### config.mk
export PLATFORM = asap7
export DESIGN_NAME = serial_magnitude_comparator
export DESIGN_NICKNAME = d
export VERILOG_FILES = /design/src/rtl/serial_magnitude_comparator_pkg.sv /design/src/rtl/serial_magnitude_comparator_onebit.sv /design/src/rtl/serial_magnitude_comparator.sv
export SDC_FILE = /design/constraint.sdc
export NUM_CORES = 1
export LEC_CHECK = 0
export BUFFER_PORTS_ARGS = -buffer_cell BUFx4_ASAP7_75t_R
export CORE_UTILIZATION = 45
export CORNER = WC
export DETAILED_ROUTE_END_ITERATION = 10
export PLACE_DENSITY = 0.65
export SETUP_SLACK_MARGIN = 10.0
export SLEW_MARGIN = 10
export SYNTH_ARGS = -nofsm -noshare
export SYNTH_HDL_FRONTEND = slang
export SYNTH_SLANG_ARGS = --single-unit
export TNS_END_PERCENT = 10
### constraint.sdc
# times in ps, capacitances in fF
create_clock -name clk -period 630 [get_ports clk]
set_clock_uncertainty 20 [all_clocks]
set_input_delay 63 -clock clk [delete_from_list [all_inputs] [get_ports clk]]
set_output_delay 63 -clock clk [all_outputs]
set_load 0.5 [all_outputs]
### src/rtl/serial_magnitude_comparator_pkg.sv
// Shared types for the serial magnitude comparator.
// Holds the FSM state encoding and the bit-index width helper.
package serial_magnitude_comparator_pkg;

    typedef enum logic {
        ST_IDLE = 1'b0,
        ST_CMP  = 1'b1
    } state_e;

    localparam int unsigned MIN_WIDTH = 2;
    localparam int unsigned MAX_WIDTH = 32;

    // Width of the bit-index down-counter for a WIDTH-bit operand.
    function automatic int idx_w(input int w);
        return $clog2(w);
    endfunction

endpackage

### src/rtl/serial_magnitude_comparator_onebit.sv
// Single-bit magnitude comparator, shared by the serial controller.
// Ports: x, y (bits in); g = x>y, l = x<y, e = x==y (outputs).
module onebit_comparator (
    input  logic x,
    input  logic y,
    output logic g,
    output logic l,
    output logic e
);

    assign g = x & ~y;
    assign l = ~x & y;
    assign e = ~(x ^ y);

endmodule

### src/rtl/serial_magnitude_comparator.sv
// MSB-first serial compare of two WIDTH-bit unsigned operands using one
// 1-bit comparator. Ports: clk, rst_n (async low), start, a, b in;
// busy, done (1-cycle pulse), gt/lt/eq (registered, held) out.
module serial_magnitude_comparator
    import serial_magnitude_comparator_pkg::*;
#(
    parameter int WIDTH      = 8,
    parameter bit EARLY_EXIT = 1'b1
) (
    input  logic             clk,
    input  logic             rst_n,
    input  logic             start,
    input  logic [WIDTH-1:0] a,
    input  logic [WIDTH-1:0] b,
    output logic             busy,
    output logic             done,
    output logic             gt,
    output logic             lt,
    output logic             eq
);

    localparam int IW = idx_w(WIDTH);

    state_e           state_q, state_d;
    logic [IW-1:0]    idx_q, idx_d;
    logic [WIDTH-1:0] a_q, a_d;
    logic [WIDTH-1:0] b_q, b_d;
    logic             sgt_q, sgt_d;
    logic             slt_q, slt_d;
    logic             done_q, done_d;
    logic             gt_q, gt_d;
    logic             lt_q, lt_d;
    logic             eq_q, eq_d;

    logic bit_g, bit_l, bit_e;
    logic hit;
    logic fin;
    logic new_gt, new_lt;

    // Operands shift left each step, so the current bit is always the MSB.
    onebit_comparator u_bit (
        .x (a_q[WIDTH-1]),
        .y (b_q[WIDTH-1]),
        .g (bit_g),
        .l (bit_l),
        .e (bit_e)
    );

    assign hit = ~bit_e;

    always_comb begin
        state_d = state_q;
        idx_d   = idx_q;
        a_d     = a_q;
        b_d     = b_q;
        sgt_d   = sgt_q;
        slt_d   = slt_q;
        done_d  = 1'b0;
        gt_d    = gt_q;
        lt_d    = lt_q;
        eq_d    = eq_q;
        new_gt  = sgt_q;
        new_lt  = slt_q;
        fin     = 1'b0;
        unique case (state_q)
            ST_IDLE: begin
                if (start) begin
                    a_d     = a;
                    b_d     = b;
                    idx_d   = IW'(WIDTH - 1);
                    sgt_d   = 1'b0;
                    slt_d   = 1'b0;
                    state_d = ST_CMP;
                end
            end
            ST_CMP: begin
                // First differing bit wins; later bits cannot override.
                if (!(sgt_q | slt_q) && hit) begin
                    new_gt = bit_g;
                    new_lt = bit_l;
                end
                sgt_d = new_gt;
                slt_d = new_lt;
                fin   = (EARLY_EXIT && hit) || (idx_q == '0);
                if (fin) begin
                    gt_d    = new_gt;
                    lt_d    = new_lt;
                    eq_d    = ~(new_gt | new_lt);
                    done_d  = 1'b1;
                    state_d = ST_IDLE;
                end else begin
                    idx_d = idx_q - IW'(1);
                    a_d   = a_q << 1;
                    b_d   = b_q << 1;
                end
            end
            default: state_d = ST_IDLE;
        endcase
    end

    always_ff @(posedge clk or negedge rst_n) begin
        if (!rst_n) begin
            state_q <= ST_IDLE;
            idx_q   <= '0;
            a_q     <= '0;
            b_q     <= '0;
            sgt_q   <= 1'b0;
            slt_q   <= 1'b0;
            done_q  <= 1'b0;
            gt_q    <= 1'b0;
            lt_q    <= 1'b0;
            eq_q    <= 1'b0;
        end else begin
            state_q <= state_d;
            idx_q   <= idx_d;
            a_q     <= a_d;
            b_q     <= b_d;
            sgt_q   <= sgt_d;
            slt_q   <= slt_d;
            done_q  <= done_d;
            gt_q    <= gt_d;
            lt_q    <= lt_d;
            eq_q    <= eq_d;
        end
    end

    assign busy = (state_q == ST_CMP);
    assign done = done_q;
    assign gt   = gt_q;
    assign lt   = lt_q;
    assign eq   = eq_q;

endmodule

### asap7_excerpts/config.mk
# Excerpt of asap7/config.mk
# The design's config.mk overrides what is set with ?=.
export DONT_USE_CELLS          = *x1p*_ASAP7* *xp*_ASAP7*
export DONT_USE_CELLS          += SDF* ICG*
export PLACE_DENSITY ?= 0.60
export MIN_ROUTING_LAYER       ?= M2
export MIN_CLK_ROUTING_LAYER   ?= M4
export MAX_ROUTING_LAYER       ?= M7
### asap7_excerpts/tech.lef
# Excerpt of asap7/lef/asap7_tech_1x_201209.lef
LAYER M1
  TYPE ROUTING ;
  DIRECTION VERTICAL ;
  PITCH 0.036 ;
  WIDTH 0.018 ;
END M1
LAYER M2
  TYPE ROUTING ;
  DIRECTION HORIZONTAL ;
  WIDTH 0.018 ;
  PITCH 0.045 0.036 ;
END M2
LAYER M3
  TYPE ROUTING ;
  DIRECTION VERTICAL ;
  PITCH 0.036 ;
  WIDTH 0.018 ;
END M3
LAYER M4
  TYPE ROUTING ;
  DIRECTION HORIZONTAL ;
  PITCH 0.048 ;
  WIDTH 0.024 ;
END M4
LAYER M5
  TYPE ROUTING ;
  DIRECTION VERTICAL ;
  PITCH 0.048 ;
  WIDTH 0.024 ;
END M5
LAYER M6
  TYPE ROUTING ;
  DIRECTION HORIZONTAL ;
  PITCH 0.064 ;
  WIDTH 0.032 ;
END M6
LAYER M7
  TYPE ROUTING ;
  DIRECTION VERTICAL ;
  PITCH 0.064 ;
  WIDTH 0.032 ;
  TYPE ROUTING ;
  DIRECTION VERTICAL ;
END M7
# Excerpt of asap7/lef/asap7sc7p5t_28_R_1x_220121a.lef
SITE asap7sc7p5t
  CLASS CORE ;
  SIZE 0.054 BY 0.270 ;
END asap7sc7p5t
### asap7_excerpts/setRC.tcl
# Excerpt of asap7/setRC.tcl
# kohm/um and fF/um, for estimates until the routed wires are extracted.
set_layer_rc -layer M2 -resistance 4.62311E-02 -capacitance 1.84542E-01
set_layer_rc -layer M3 -resistance 3.63251E-02 -capacitance 1.53955E-01
set_layer_rc -layer M4 -resistance 2.03083E-02 -capacitance 1.89434E-01
set_layer_rc -layer M5 -resistance 1.93005E-02 -capacitance 1.71593E-01
set_layer_rc -layer M6 -resistance 1.18619E-02 -capacitance 1.76146E-01
set_layer_rc -layer M7 -resistance 1.25311E-02 -capacitance 1.47030E-01
set_wire_rc -signal -resistance 3.23151E-02 -capacitance 1.73323E-01
set_wire_rc -clock -resistance 5.13971E-02 -capacitance 1.44549E-01
### asap7_excerpts/cells.lib
/* Excerpt of the cell library that the flow read, with its values unchanged. It holds, for a
   selection of cell families, the type with the most total area after synthesis. Some cells of the
   worst setup path after layout are included. Delay tables are given for some arcs of that path,
   cut to the rows and columns near its slews and loads. Where several tables fit an arc's edges,
   the slowest sets its delay; tables that set no delay on this path are left out. All files have
   the units and conditions of the first. Other cells, attributes and tables are omitted. */
/* asap7/lib/NLDM/asap7sc7p5t_AO_RVT_SS_nldm_211120.lib.gz */
library (asap7sc7p5t_AO_RVT_SS_nldm_211120) {
  delay_model : table_lookup;
  capacitive_load_unit (1,ff);
  leakage_power_unit : "1pW";
  time_unit : "1ps";
  voltage_unit : "1V";
  input_threshold_pct_fall : 50;
  input_threshold_pct_rise : 50;
  nom_temperature : 100;
  nom_voltage : 0.63;
  output_threshold_pct_fall : 50;
  output_threshold_pct_rise : 50;
  slew_lower_threshold_pct_fall : 10;
  slew_lower_threshold_pct_rise : 10;
  slew_upper_threshold_pct_fall : 90;
  slew_upper_threshold_pct_rise : 90;
  operating_conditions (PVT_0P63V_100C) {
    process : 1;
    temperature : 100;
    voltage : 0.63;
  }
  lu_table_template (delay_template_7x7_x1) {
    variable_1 : input_net_transition;
    variable_2 : total_output_net_capacitance;
  }
  cell (AO21x1_ASAP7_75t_R) {
    area : 0.08748;
    pin (Y) {
      direction : output;
      function : "(A1 * A2) + (B)";
      max_capacitance : 46.08;
      timing () {
        related_pin : "B";
        timing_sense : positive_unate;
        timing_type : combinational;
        when : "(!A1 * A2)";
        cell_rise (delay_template_7x7_x1) {
          index_1 ("20, 40");
          index_2 ("0.72, 1.44, 2.88");
          values ( \
            "25.0036, 29.9268, 39.3891", \
            "30.6768, 35.6699, 45.143" \
          );
        }
      }
    }
    pin (A1) {
      direction : input;
      capacitance : 0.514506;
    }
    pin (A2) {
      direction : input;
      capacitance : 0.528252;
    }
    pin (B) {
      direction : input;
      capacitance : 0.529141;
    }
  }
  cell (AO31x2_ASAP7_75t_R) {
    area : 0.23328;
    leakage_power () {
      value : 2994.63;
    }
    pin (Y) {
      direction : output;
      function : "(A1 * A2 * A3) + (B)";
      max_capacitance : 92.16;
    }
    pin (A1) {
      direction : input;
      capacitance : 1.02485;
    }
    pin (A2) {
      direction : input;
      capacitance : 0.952211;
    }
    pin (A3) {
      direction : input;
      capacitance : 0.942882;
    }
    pin (B) {
      direction : input;
      capacitance : 0.85922;
    }
  }
}
/* asap7/lib/NLDM/asap7sc7p5t_INVBUF_RVT_SS_nldm_220122.lib.gz */
library (asap7sc7p5t_INVBUF_RVT_SS_nldm_211120) {
  lu_table_template (delay_template_7x7_x1) {
    variable_1 : input_net_transition;
    variable_2 : total_output_net_capacitance;
  }
  cell (BUFx2_ASAP7_75t_R) {
    area : 0.0729;
    pin (Y) {
      direction : output;
      function : "A";
      max_capacitance : 92.16;
      timing () {
        related_pin : "A";
        timing_sense : positive_unate;
        timing_type : combinational;
        cell_rise (delay_template_7x7_x1) {
          index_1 ("80, 160");
          index_2 ("5.76, 11.52, 23.04, 46.08");
          values ( \
            "62.1418, 80.8792, 117.768, 191.583", \
            "76.5867, 95.437, 132.318, 205.994" \
          );
        }
      }
    }
    pin (A) {
      direction : input;
      capacitance : 0.5065;
    }
  }
  cell (INVx1_ASAP7_75t_R) {
    area : 0.04374;
    leakage_power () {
      value : 707.158;
    }
    pin (Y) {
      direction : output;
      function : "!A";
      max_capacitance : 46.08;
    }
    pin (A) {
      direction : input;
      capacitance : 0.578766;
    }
  }
  cell (INVx4_ASAP7_75t_R) {
    area : 0.08748;
    pin (Y) {
      direction : output;
      function : "!A";
      max_capacitance : 184.32;
      timing () {
        related_pin : "A";
        timing_sense : negative_unate;
        timing_type : combinational;
        cell_rise (delay_template_7x7_x1) {
          index_1 ("80, 160");
          index_2 ("11.52, 23.04");
          values ( \
            "49.2317, 70.1159", \
            "66.203, 95.5096" \
          );
        }
      }
    }
    pin (A) {
      direction : input;
      capacitance : 2.17094;
    }
  }
}
/* asap7/lib/NLDM/asap7sc7p5t_OA_RVT_SS_nldm_211120.lib.gz */
library (asap7sc7p5t_OA_RVT_SS_nldm_211120) {
  cell (OA21x2_ASAP7_75t_R) {
    area : 0.10206;
    leakage_power () {
      value : 2495.68;
    }
    pin (Y) {
      direction : output;
      function : "(A1 * B) + (A2 * B)";
      max_capacitance : 92.16;
    }
    pin (A1) {
      direction : input;
      capacitance : 0.513005;
    }
    pin (A2) {
      direction : input;
      capacitance : 0.542924;
    }
    pin (B) {
      direction : input;
      capacitance : 0.531608;
    }
  }
}
/* asap7/lib/NLDM/asap7sc7p5t_SEQ_RVT_SS_nldm_220123.lib */
library (asap7sc7p5t_SEQ_RVT_SS_nldm_220123) {
  lu_table_template (delay_template_7x7) {
    variable_1 : input_net_transition;
    variable_2 : total_output_net_capacitance;
  }
  cell (DFFASRHQNx1_ASAP7_75t_R) {
    area : 0.37908;
    leakage_power () {
      value : 4004.39;
    }
    pin (QN) {
      direction : output;
      function : "IQN";
      max_capacitance : 46.08;
      timing () {
        related_pin : "CLK";
        timing_sense : non_unate;
        timing_type : rising_edge;
        cell_fall (delay_template_7x7) {
          index_1 ("20, 40, 80, 160");
          index_2 ("2.88, 5.76, 11.52, 23.04");
          values ( \
            "109.433, 129.978, 162.66, 220.817", \
            "116.347, 136.878, 169.595, 227.733", \
            "127.4, 147.952, 180.674, 238.76", \
            "143.06, 163.615, 196.357, 254.443" \
          );
        }
      }
    }
    pin (CLK) {
      direction : input;
      capacitance : 0.433982;
    }
    pin (D) {
      direction : input;
      capacitance : 0.527811;
    }
    pin (RESETN) {
      direction : input;
      capacitance : 0.704025;
    }
    pin (SETN) {
      direction : input;
      capacitance : 1.02641;
    }
    ff (IQN,IQNN) {
      clear : "!SETN";
      clocked_on : "CLK";
      next_state : "!D";
      preset : "!RESETN";
    }
  }
}
/* asap7/lib/NLDM/asap7sc7p5t_SIMPLE_RVT_SS_nldm_211120.lib.gz */
library (asap7sc7p5t_SIMPLE_RVT_SS_nldm_211120) {
  lu_table_template (delay_template_7x7_x1) {
    variable_1 : input_net_transition;
    variable_2 : total_output_net_capacitance;
  }
  cell (AND3x1_ASAP7_75t_R) {
    area : 0.08748;
    pin (Y) {
      direction : output;
      function : "(A * B * C)";
      max_capacitance : 46.08;
      timing () {
        related_pin : "A";
        timing_sense : positive_unate;
        timing_type : combinational;
        cell_rise (delay_template_7x7_x1) {
          index_1 ("80, 160");
          index_2 ("0.72, 1.44, 2.88");
          values ( \
            "51.2541, 57.2655, 67.7861", \
            "64.2065, 70.3738, 81.1003" \
          );
        }
      }
    }
    pin (A) {
      direction : input;
      capacitance : 0.548668;
    }
    pin (B) {
      direction : input;
      capacitance : 0.511133;
    }
    pin (C) {
      direction : input;
      capacitance : 0.510343;
    }
  }
  cell (NAND2x1_ASAP7_75t_R) {
    area : 0.08748;
    leakage_power () {
      value : 1019.9;
    }
    pin (Y) {
      direction : output;
      function : "(!A) + (!B)";
      max_capacitance : 46.08;
    }
    pin (A) {
      direction : input;
      capacitance : 0.924899;
    }
    pin (B) {
      direction : input;
      capacitance : 0.924444;
    }
  }
}
# Word-level counts from Yosys, hierarchy flattened

Cells that the tools add are included.

Mux-type cells: 21
Equal/unequal tests: 2
Bitwise gates (word level): 9
Reduce and logical (&&, ||, !) cells: 6
Add/sub/neg operators: 1

Operators by type and width:

| operator                                          | count |
|---|---|
| 2-to-1 mux 8 bit                                  | 4 |
| case mux 8 bit (2 select lines)                   | 2 |
| 2-to-1 mux 1 bit                                  | 9 |
| 2-to-1 mux 3 bit                                  | 2 |
| case mux 1 bit (2 select lines)                   | 3 |
| case mux 3 bit (2 select lines)                   | 1 |
| inequality test 2 bit (second input constant)     | 2 |
| inverter 1 bit                                    | 4 |
| AND reduction 2 bit                               | 2 |
| logical NOT 3 bit                                 | 1 |
| subtractor 3 x 1 -> 3 bit (second input constant) | 1 |
| AND 1 bit                                         | 2 |
| bitwise OR 1 bit                                  | 2 |
| logical AND 1 bit                                 | 1 |
| logical NOT 1 bit                                 | 1 |
| logical OR 1 bit                                  | 1 |
| XOR 1 bit                                         | 1 |

Logic and storage cells: 49
Input bits: 19
Output and inout bits: 5
Flip-flop bits (word level): 26

# Longest topological paths before layout

Word-level depth: 7
Depth in mapped cells: 6
Depth with buffers taken out: 4

# Hierarchy

A second synthesis with hierarchy kept.

Cells, all modules: 139
Area, all modules: 20.339 um2

By module, submodules not included:

| module                      | cells an instance | seq. area each (um2) | area an instance (um2) | instances |
|---|---|---|---|---|
| serial_magnitude_comparator | 135               | 9.856                | 19.873                 | 1 |
| onebit_comparator           | 4                 | 0.000                | 0.467                  | 1 |

# Worst setup path after synthesis

Ideal clock, no wire load.

Path type: flip-flop to flip-flop
Start: register b_q[7]
End: register b_q[4]
Buffers on the path: 1
Period minus slack after synthesis: 376.2 ps
Stages on the path, launching flop included: 6
Arrival time: 322.0 ps
Setup slack: 253.8 ps
Data required time: 575.8 ps
Setup time: 34.2 ps
Cells stage by stage: DFFASRHQNx1 > XOR2x2 > NAND2x2 > BUFx4f > AO31x2 > OA21x2

Word-level cells in the longest chain between the ends: 4

RTL lines:

| what                            | line                                     | source |
|---|---|---|
| from (decl)                     | serial_magnitude_comparator.sv:27        | `logic [WIDTH-1:0] b_q, b_d;` |
| from (signal assigned)          | serial_magnitude_comparator.sv:106       | `b_q <= '0;` |
| from (signal assigned)          | serial_magnitude_comparator.sv:117       | `b_q <= b_d;` |
| XOR 1 bit                       | serial_magnitude_comparator_onebit.sv:13 | `assign e = ~(x ^ y);` |
| logical OR 1 bit                | serial_magnitude_comparator.sv:84        | `fin = (EARLY_EXIT && hit) \|\| (idx_q == '0);` |
| inequality test 2 bit (no line) | --                                       |  |
| AND reduction 2 bit (no line)   | --                                       |  |

Every way passes these cells.
A chain may end at the register's enable or synchronous reset.

# Worst setup path in the final report

Start: register state_q, in the netlist busy
End: register b_q[1]

Word-level cells in the longest chain between the ends: 3
Elaborated cells between the ends (all ways): 5
Classes of those cells: eq/ne (2); mux (1); bitwise (1); reduce/logical (1)

RTL lines:

| what                            | line                               | source |
|---|---|---|
| from (decl)                     | serial_magnitude_comparator.sv:24  | `state_e state_q, state_d;` |
| from (signal assigned)          | serial_magnitude_comparator.sv:114 | `state_q <= state_d;` |
| inverter 1 bit                  | --                                 |  |
| inequality test 2 bit (no line) | --                                 |  |
| AND reduction 2 bit (no line)   | --                                 |  |

Several ways; a longest one is shown, not always the timed one.

# Cells and area after synthesis, for the excerpt's cell types

Instances and area:

| cell type                     | count | total area (um2) |
|---|---|---|
| DFFASRHQNx1                   | 26    | 9.856 |
| AO31x2                        | 12    | 2.799 |
| OA21x2                        | 26    | 2.654 |
| NAND2x1                       | 16    | 1.400 |
| INVx1                         | 21    | 0.919 |
| AO21x1                        | 4     | 0.350 |
| AND3x1                        | 2     | 0.175 |
| INVx4                         | 1     | 0.087 |
| types not in the excerpt (21) | 41    | 4.811 |
| all cells                     | 149   | 23.051 |

# Cell delays on the worst setup path of the routed design

Loads are pin plus wire capacitance. Wire resistance can move a delay away from a plain table lookup.

Path type: flip-flop to flip-flop
Clock arrival at the launching flip-flop: 75.7 ps

Arcs:

| cell type   | pins      | edges        | wire delay to the input (ps) | slew at the input (ps) | load capacitance (fF) | arc delay (ps) |
|---|---|---|---|---|---|---|
| DFFASRHQNx1 | CLK -> QN | rise -> fall | 0.0                          | 68.3                   | 9.88                  | 167.7 |
| INVx4       | A -> Y    | fall -> rise | 0.5                          | 132.0                  | 14.63                 | 66.5 |
| BUFx2       | A -> Y    | rise -> rise | 0.7                          | 88.0                   | 14.61                 | 90.7 |
| AND3x1      | A -> Y    | rise -> rise | 3.3                          | 115.9                  | 0.62                  | 56.2 |
| AO21x1      | B -> Y    | rise -> rise | 0.1                          | 21.2                   | 0.53                  | 24.0 |
| AO32x1      | A3 -> Y   | rise -> rise | 0.0                          | 18.4                   | 0.59                  | 35.3 |

Arrival time: 520.9 ps
Data required time: 658.6 ps
Setup slack: 137.6 ps

==> results by group <==
Worst setup path
  • Cells on worst reg2reg path: 5
  • Startpoint types: flop
  • Required @ worst endpoint: about 660 ps
  • Critical path class: reg -> reg
  • Reg2Reg Launch Point: busy
  • RR Endpoint: b_q[1]
  • Top fanout value on the critical path: 18
  • Critical Path AT: 521 ps
  • Critical Path End Type: flop
  • Flop2flop setup slack: around 140 ps

Logic synthesis
  • XOR/XNOR Fraction of Synth Area: 1.39%
  • Synthesized flop and latch total: 26
  • Ys flop type: DFFASRHQNx1
  • Yosys Warn Count: 1
  • Compound-Gate Fraction of Synth Area: 31.8%
  • Most instantiated cells after synthesis: 26 x DFFASRHQNx1, 26 x OA21x2, 21 x INVx1
  • Sequential area share after synthesis: 42.8%
  • Ys async rst share: 100%
  • Simple-Gate Fraction of Synth Area: approximately 15%
  • Syn Std Cell Area: 23.1 um^2
  • Mean Syn Cell Area: around 0.15 um^2
  • Top cell type's share of synthesized area: 42.8%
  • Post-synth cell types: 29
  • Area contributors post-synth: DFFASRHQNx1 43%, AO31x2 12%, OA21x2 12%, NAND2x1 6.1%, INVx1 4.0%
  • Largest family of logic cells by synthesized area: compound AO/OA/AOI/OAI gates
  • Adder-cell share of the synthesized area: 0%
  • Cell accounting for the most synthesized area: DFFASRHQNx1
  • Post-Synthesis Cells: 149

Power
  • Logic pwr share: between 50% and 60%
  • Clock group share of total power: under 10%
  • VDD IR-drop max: 2220 uV
  • Internal cell power: approximately 0.00014 W
  • Net Switching: approximately 0.000092 W
  • P_leak: 248 nW
  • Sw frac: 38.9%
  • Sequential Power Share: a little over a third
  • PD cells: between 8000 and 9000 mW/mm^2

GRT
  • Global-route wire length before repair: 655 um
  • GRT Overall Usage: 6.02%
  • Vias in the first global route: 1429
  • Largest net degree at the start of global routing: 27
  • Global route overflow: 0

Placed design
  • DP Worst Slack: 146 ps
  • Port Buffers: 23
  • GPL Wtd Cong: around 0.49
  • Hpwl dp: 287 um

Hold path
  • Hold path cells: 3
  • Hold EP: b_q[0]
  • Min-Delay Startpoint: b[0]
  • Min-Delay Path Class: in -> reg

Route
  • DR top layer: M5
  • # DRC: 0
  • Vias per cell: 5.99
  • Routed wl M3: 193 um
  • M2 wire length: 160 um
  • Routed M4 length: 28 um
  • DR vias: between 1.5k and 2k
  • Drt first pass iters: 2
  • Routed len/inst: ~1.6 um
  • Initial DRC count: 50
  • WL final: between 300 and 400 um
  • Post-DRT Antenna Nets: 0

Clock tree
  • Clock Latency Late Sink: 76 ps
  • Bufs on Longest Clock Path: 2
  • Clk root buf: BUFx2
  • Cts repair resizes: 0
  • Hold Buf Count CTS: 6
  • CTS sink count: 26
  • Post-CTS setup repair buffer count: 0
  • H-tree depth: 1
  • Total CTS buffers: 3
  • CTS tree: done
  • Worst-path clk slew: 68 ps

Finish
  • Ratio of cells with drive above 1 in the final layout: 42.7%
  • Nets: 219
  • Antenna fix cells: 0
  • Fill count: about 270
  • Area grow syn2layout: 21.0%

Timing
  • Fmax: 2030 MHz
  • Worst-Margin Slew: 182 ps
  • Setup TNS: 0 ps
  • Max Slew Vio Count: 0
  • RSZ-0062 raised after global routing: no
  • Setup violations, final: 0
  • Final min period: 492 ps
  • Final Cycle Share: 78.2%
  • Setup ws final: 138 ps
  • Final Hold Fails: 0
  • Relative slew slack: 43.3%

Die
  • Die area: 83.9 um^2
  • Number of I/O pins: 24
  • Chip Width: 9.16 um
  • Site Rows: 26
  • Initial Utilization: 46.1%
  • Core area: 50.0 um^2
  • Die Height: around 9.2 um

Job
  • Max-Cap Viols: 0

Run status
  • Status: finished, final reports clean
[state kept, by name (all words and copies together) (netlist names)]
signal,cells
sgt_q,1
done,1
busy,1
b_q,8
a_q,8
gt,1
eq,1
idx_q,3
lt,1
slt_q,1
[kinds of logic after synthesis]
| logic type | count (synthesis) |
|---|---|
| other | 1 |
| buffers and inverters | 32 |
| AND/OR/NAND/NOR | 34 |
| XOR/XNOR | 2 |
| flip-flops | 26 |
| AO/OA/AOI/OAI | 54 |
[cell type report]
class / count / area (um^2) / area share [%]
clock buffer: 4 / 0.394 / 1.41
inverter: 23 / 1.06 / 3.82
multi-input combinational: 90 / 11.1 / 39.7
sequential: 26 / 9.86 / 35.3
tap: 52 / 1.52 / 5.44
tie: 26 / 1.14 / 4.08
timing repair buffer: 30 / 2.86 / 10.2
[critical path, stage by stage (launching register included)]
cell	delay, ps
DFFASRHQNx1	168
INVx4	66
BUFx2	91
AND3x1	56
AO21x1	24
AO32x1	35
[layer usage]
| layer | track usage [%] | vias up |
|---|---|---|
| M4 | 1.63 | 15 |
| M1 | - | 571 |
| M2 | 13.9 | 846 |
| M6 | 0 | 0 |
| M5 | 2.35 | 0 |
| M7 | 0 | - |
| M3 | 11.5 | 72 |
[cells in the final DEF (no fill, tap or decap), drive strengths merged]
cell type / count
AND2: 3
AND3: 3
AND5: 2
AO21: 4
AO22: 2
AO221: 1
AO31: 12
AO32: 1
AOI21: 4
BUF: 34
DFFASRHQN: 26
INV: 23
NAND2: 19
NAND3: 1
NOR2: 4
OA21: 26
OAI21: 2
OAI22: 2
OR2: 1
OR3: 1
TIEHI: 26
XNOR2: 1
XOR2: 1
[worst max path at each step]
stage / slack, ps / start / to
after global placement: 154 / busy / b_q[1]
after floorplan: 254 / b_q[7] / b_q[4]
after detailed placement: 146 / busy / lt
after CTS: 139 / busy / b_q[1]
after global routing: 118 / busy / b_q[1]
final: 138 / busy / b_q[1]
[stage by stage]
| stage | area, um^2 | utilization [%] | instances | total power (W) | hold slack [ps] |
|---|---|---|---|---|---|
| 2_1_floorplan | 24.1 | - | 174 | 0.000209 | 14.8 |
| 3_3_place_gp | 27.1 | 54.1 | 241 | 0.000216 | 68.3 |
| 3_5_place_dp | 27.1 | 54.1 | 241 | 0.000218 | 69.2 |
| 4_1_cts | 27.9 | 55.7 | 251 | 0.000238 | 21.9 |
| 5_1_grt | 27.9 | 55.7 | 251 | 0.000246 | 16.7 |
| 6_report | 27.9 | 55.7 | 251 | 0.000237 | 23.8 |
[power groups by stage]
stage / Combinational (W) / Sequential, W / Clock, W
finish: 0.000132 / 0.0000851 / 0.0000193
global route: 0.000139 / 0.0000863 / 0.0000210
CTS: 0.000133 / 0.0000850 / 0.0000200
detailed placement: 0.000132 / 0.0000861 / 0
global placement: 0.000130 / 0.0000858 / 0
floorplan: 0.000128 / 0.0000811 / 0
Power figures use the tool's default switching activity.
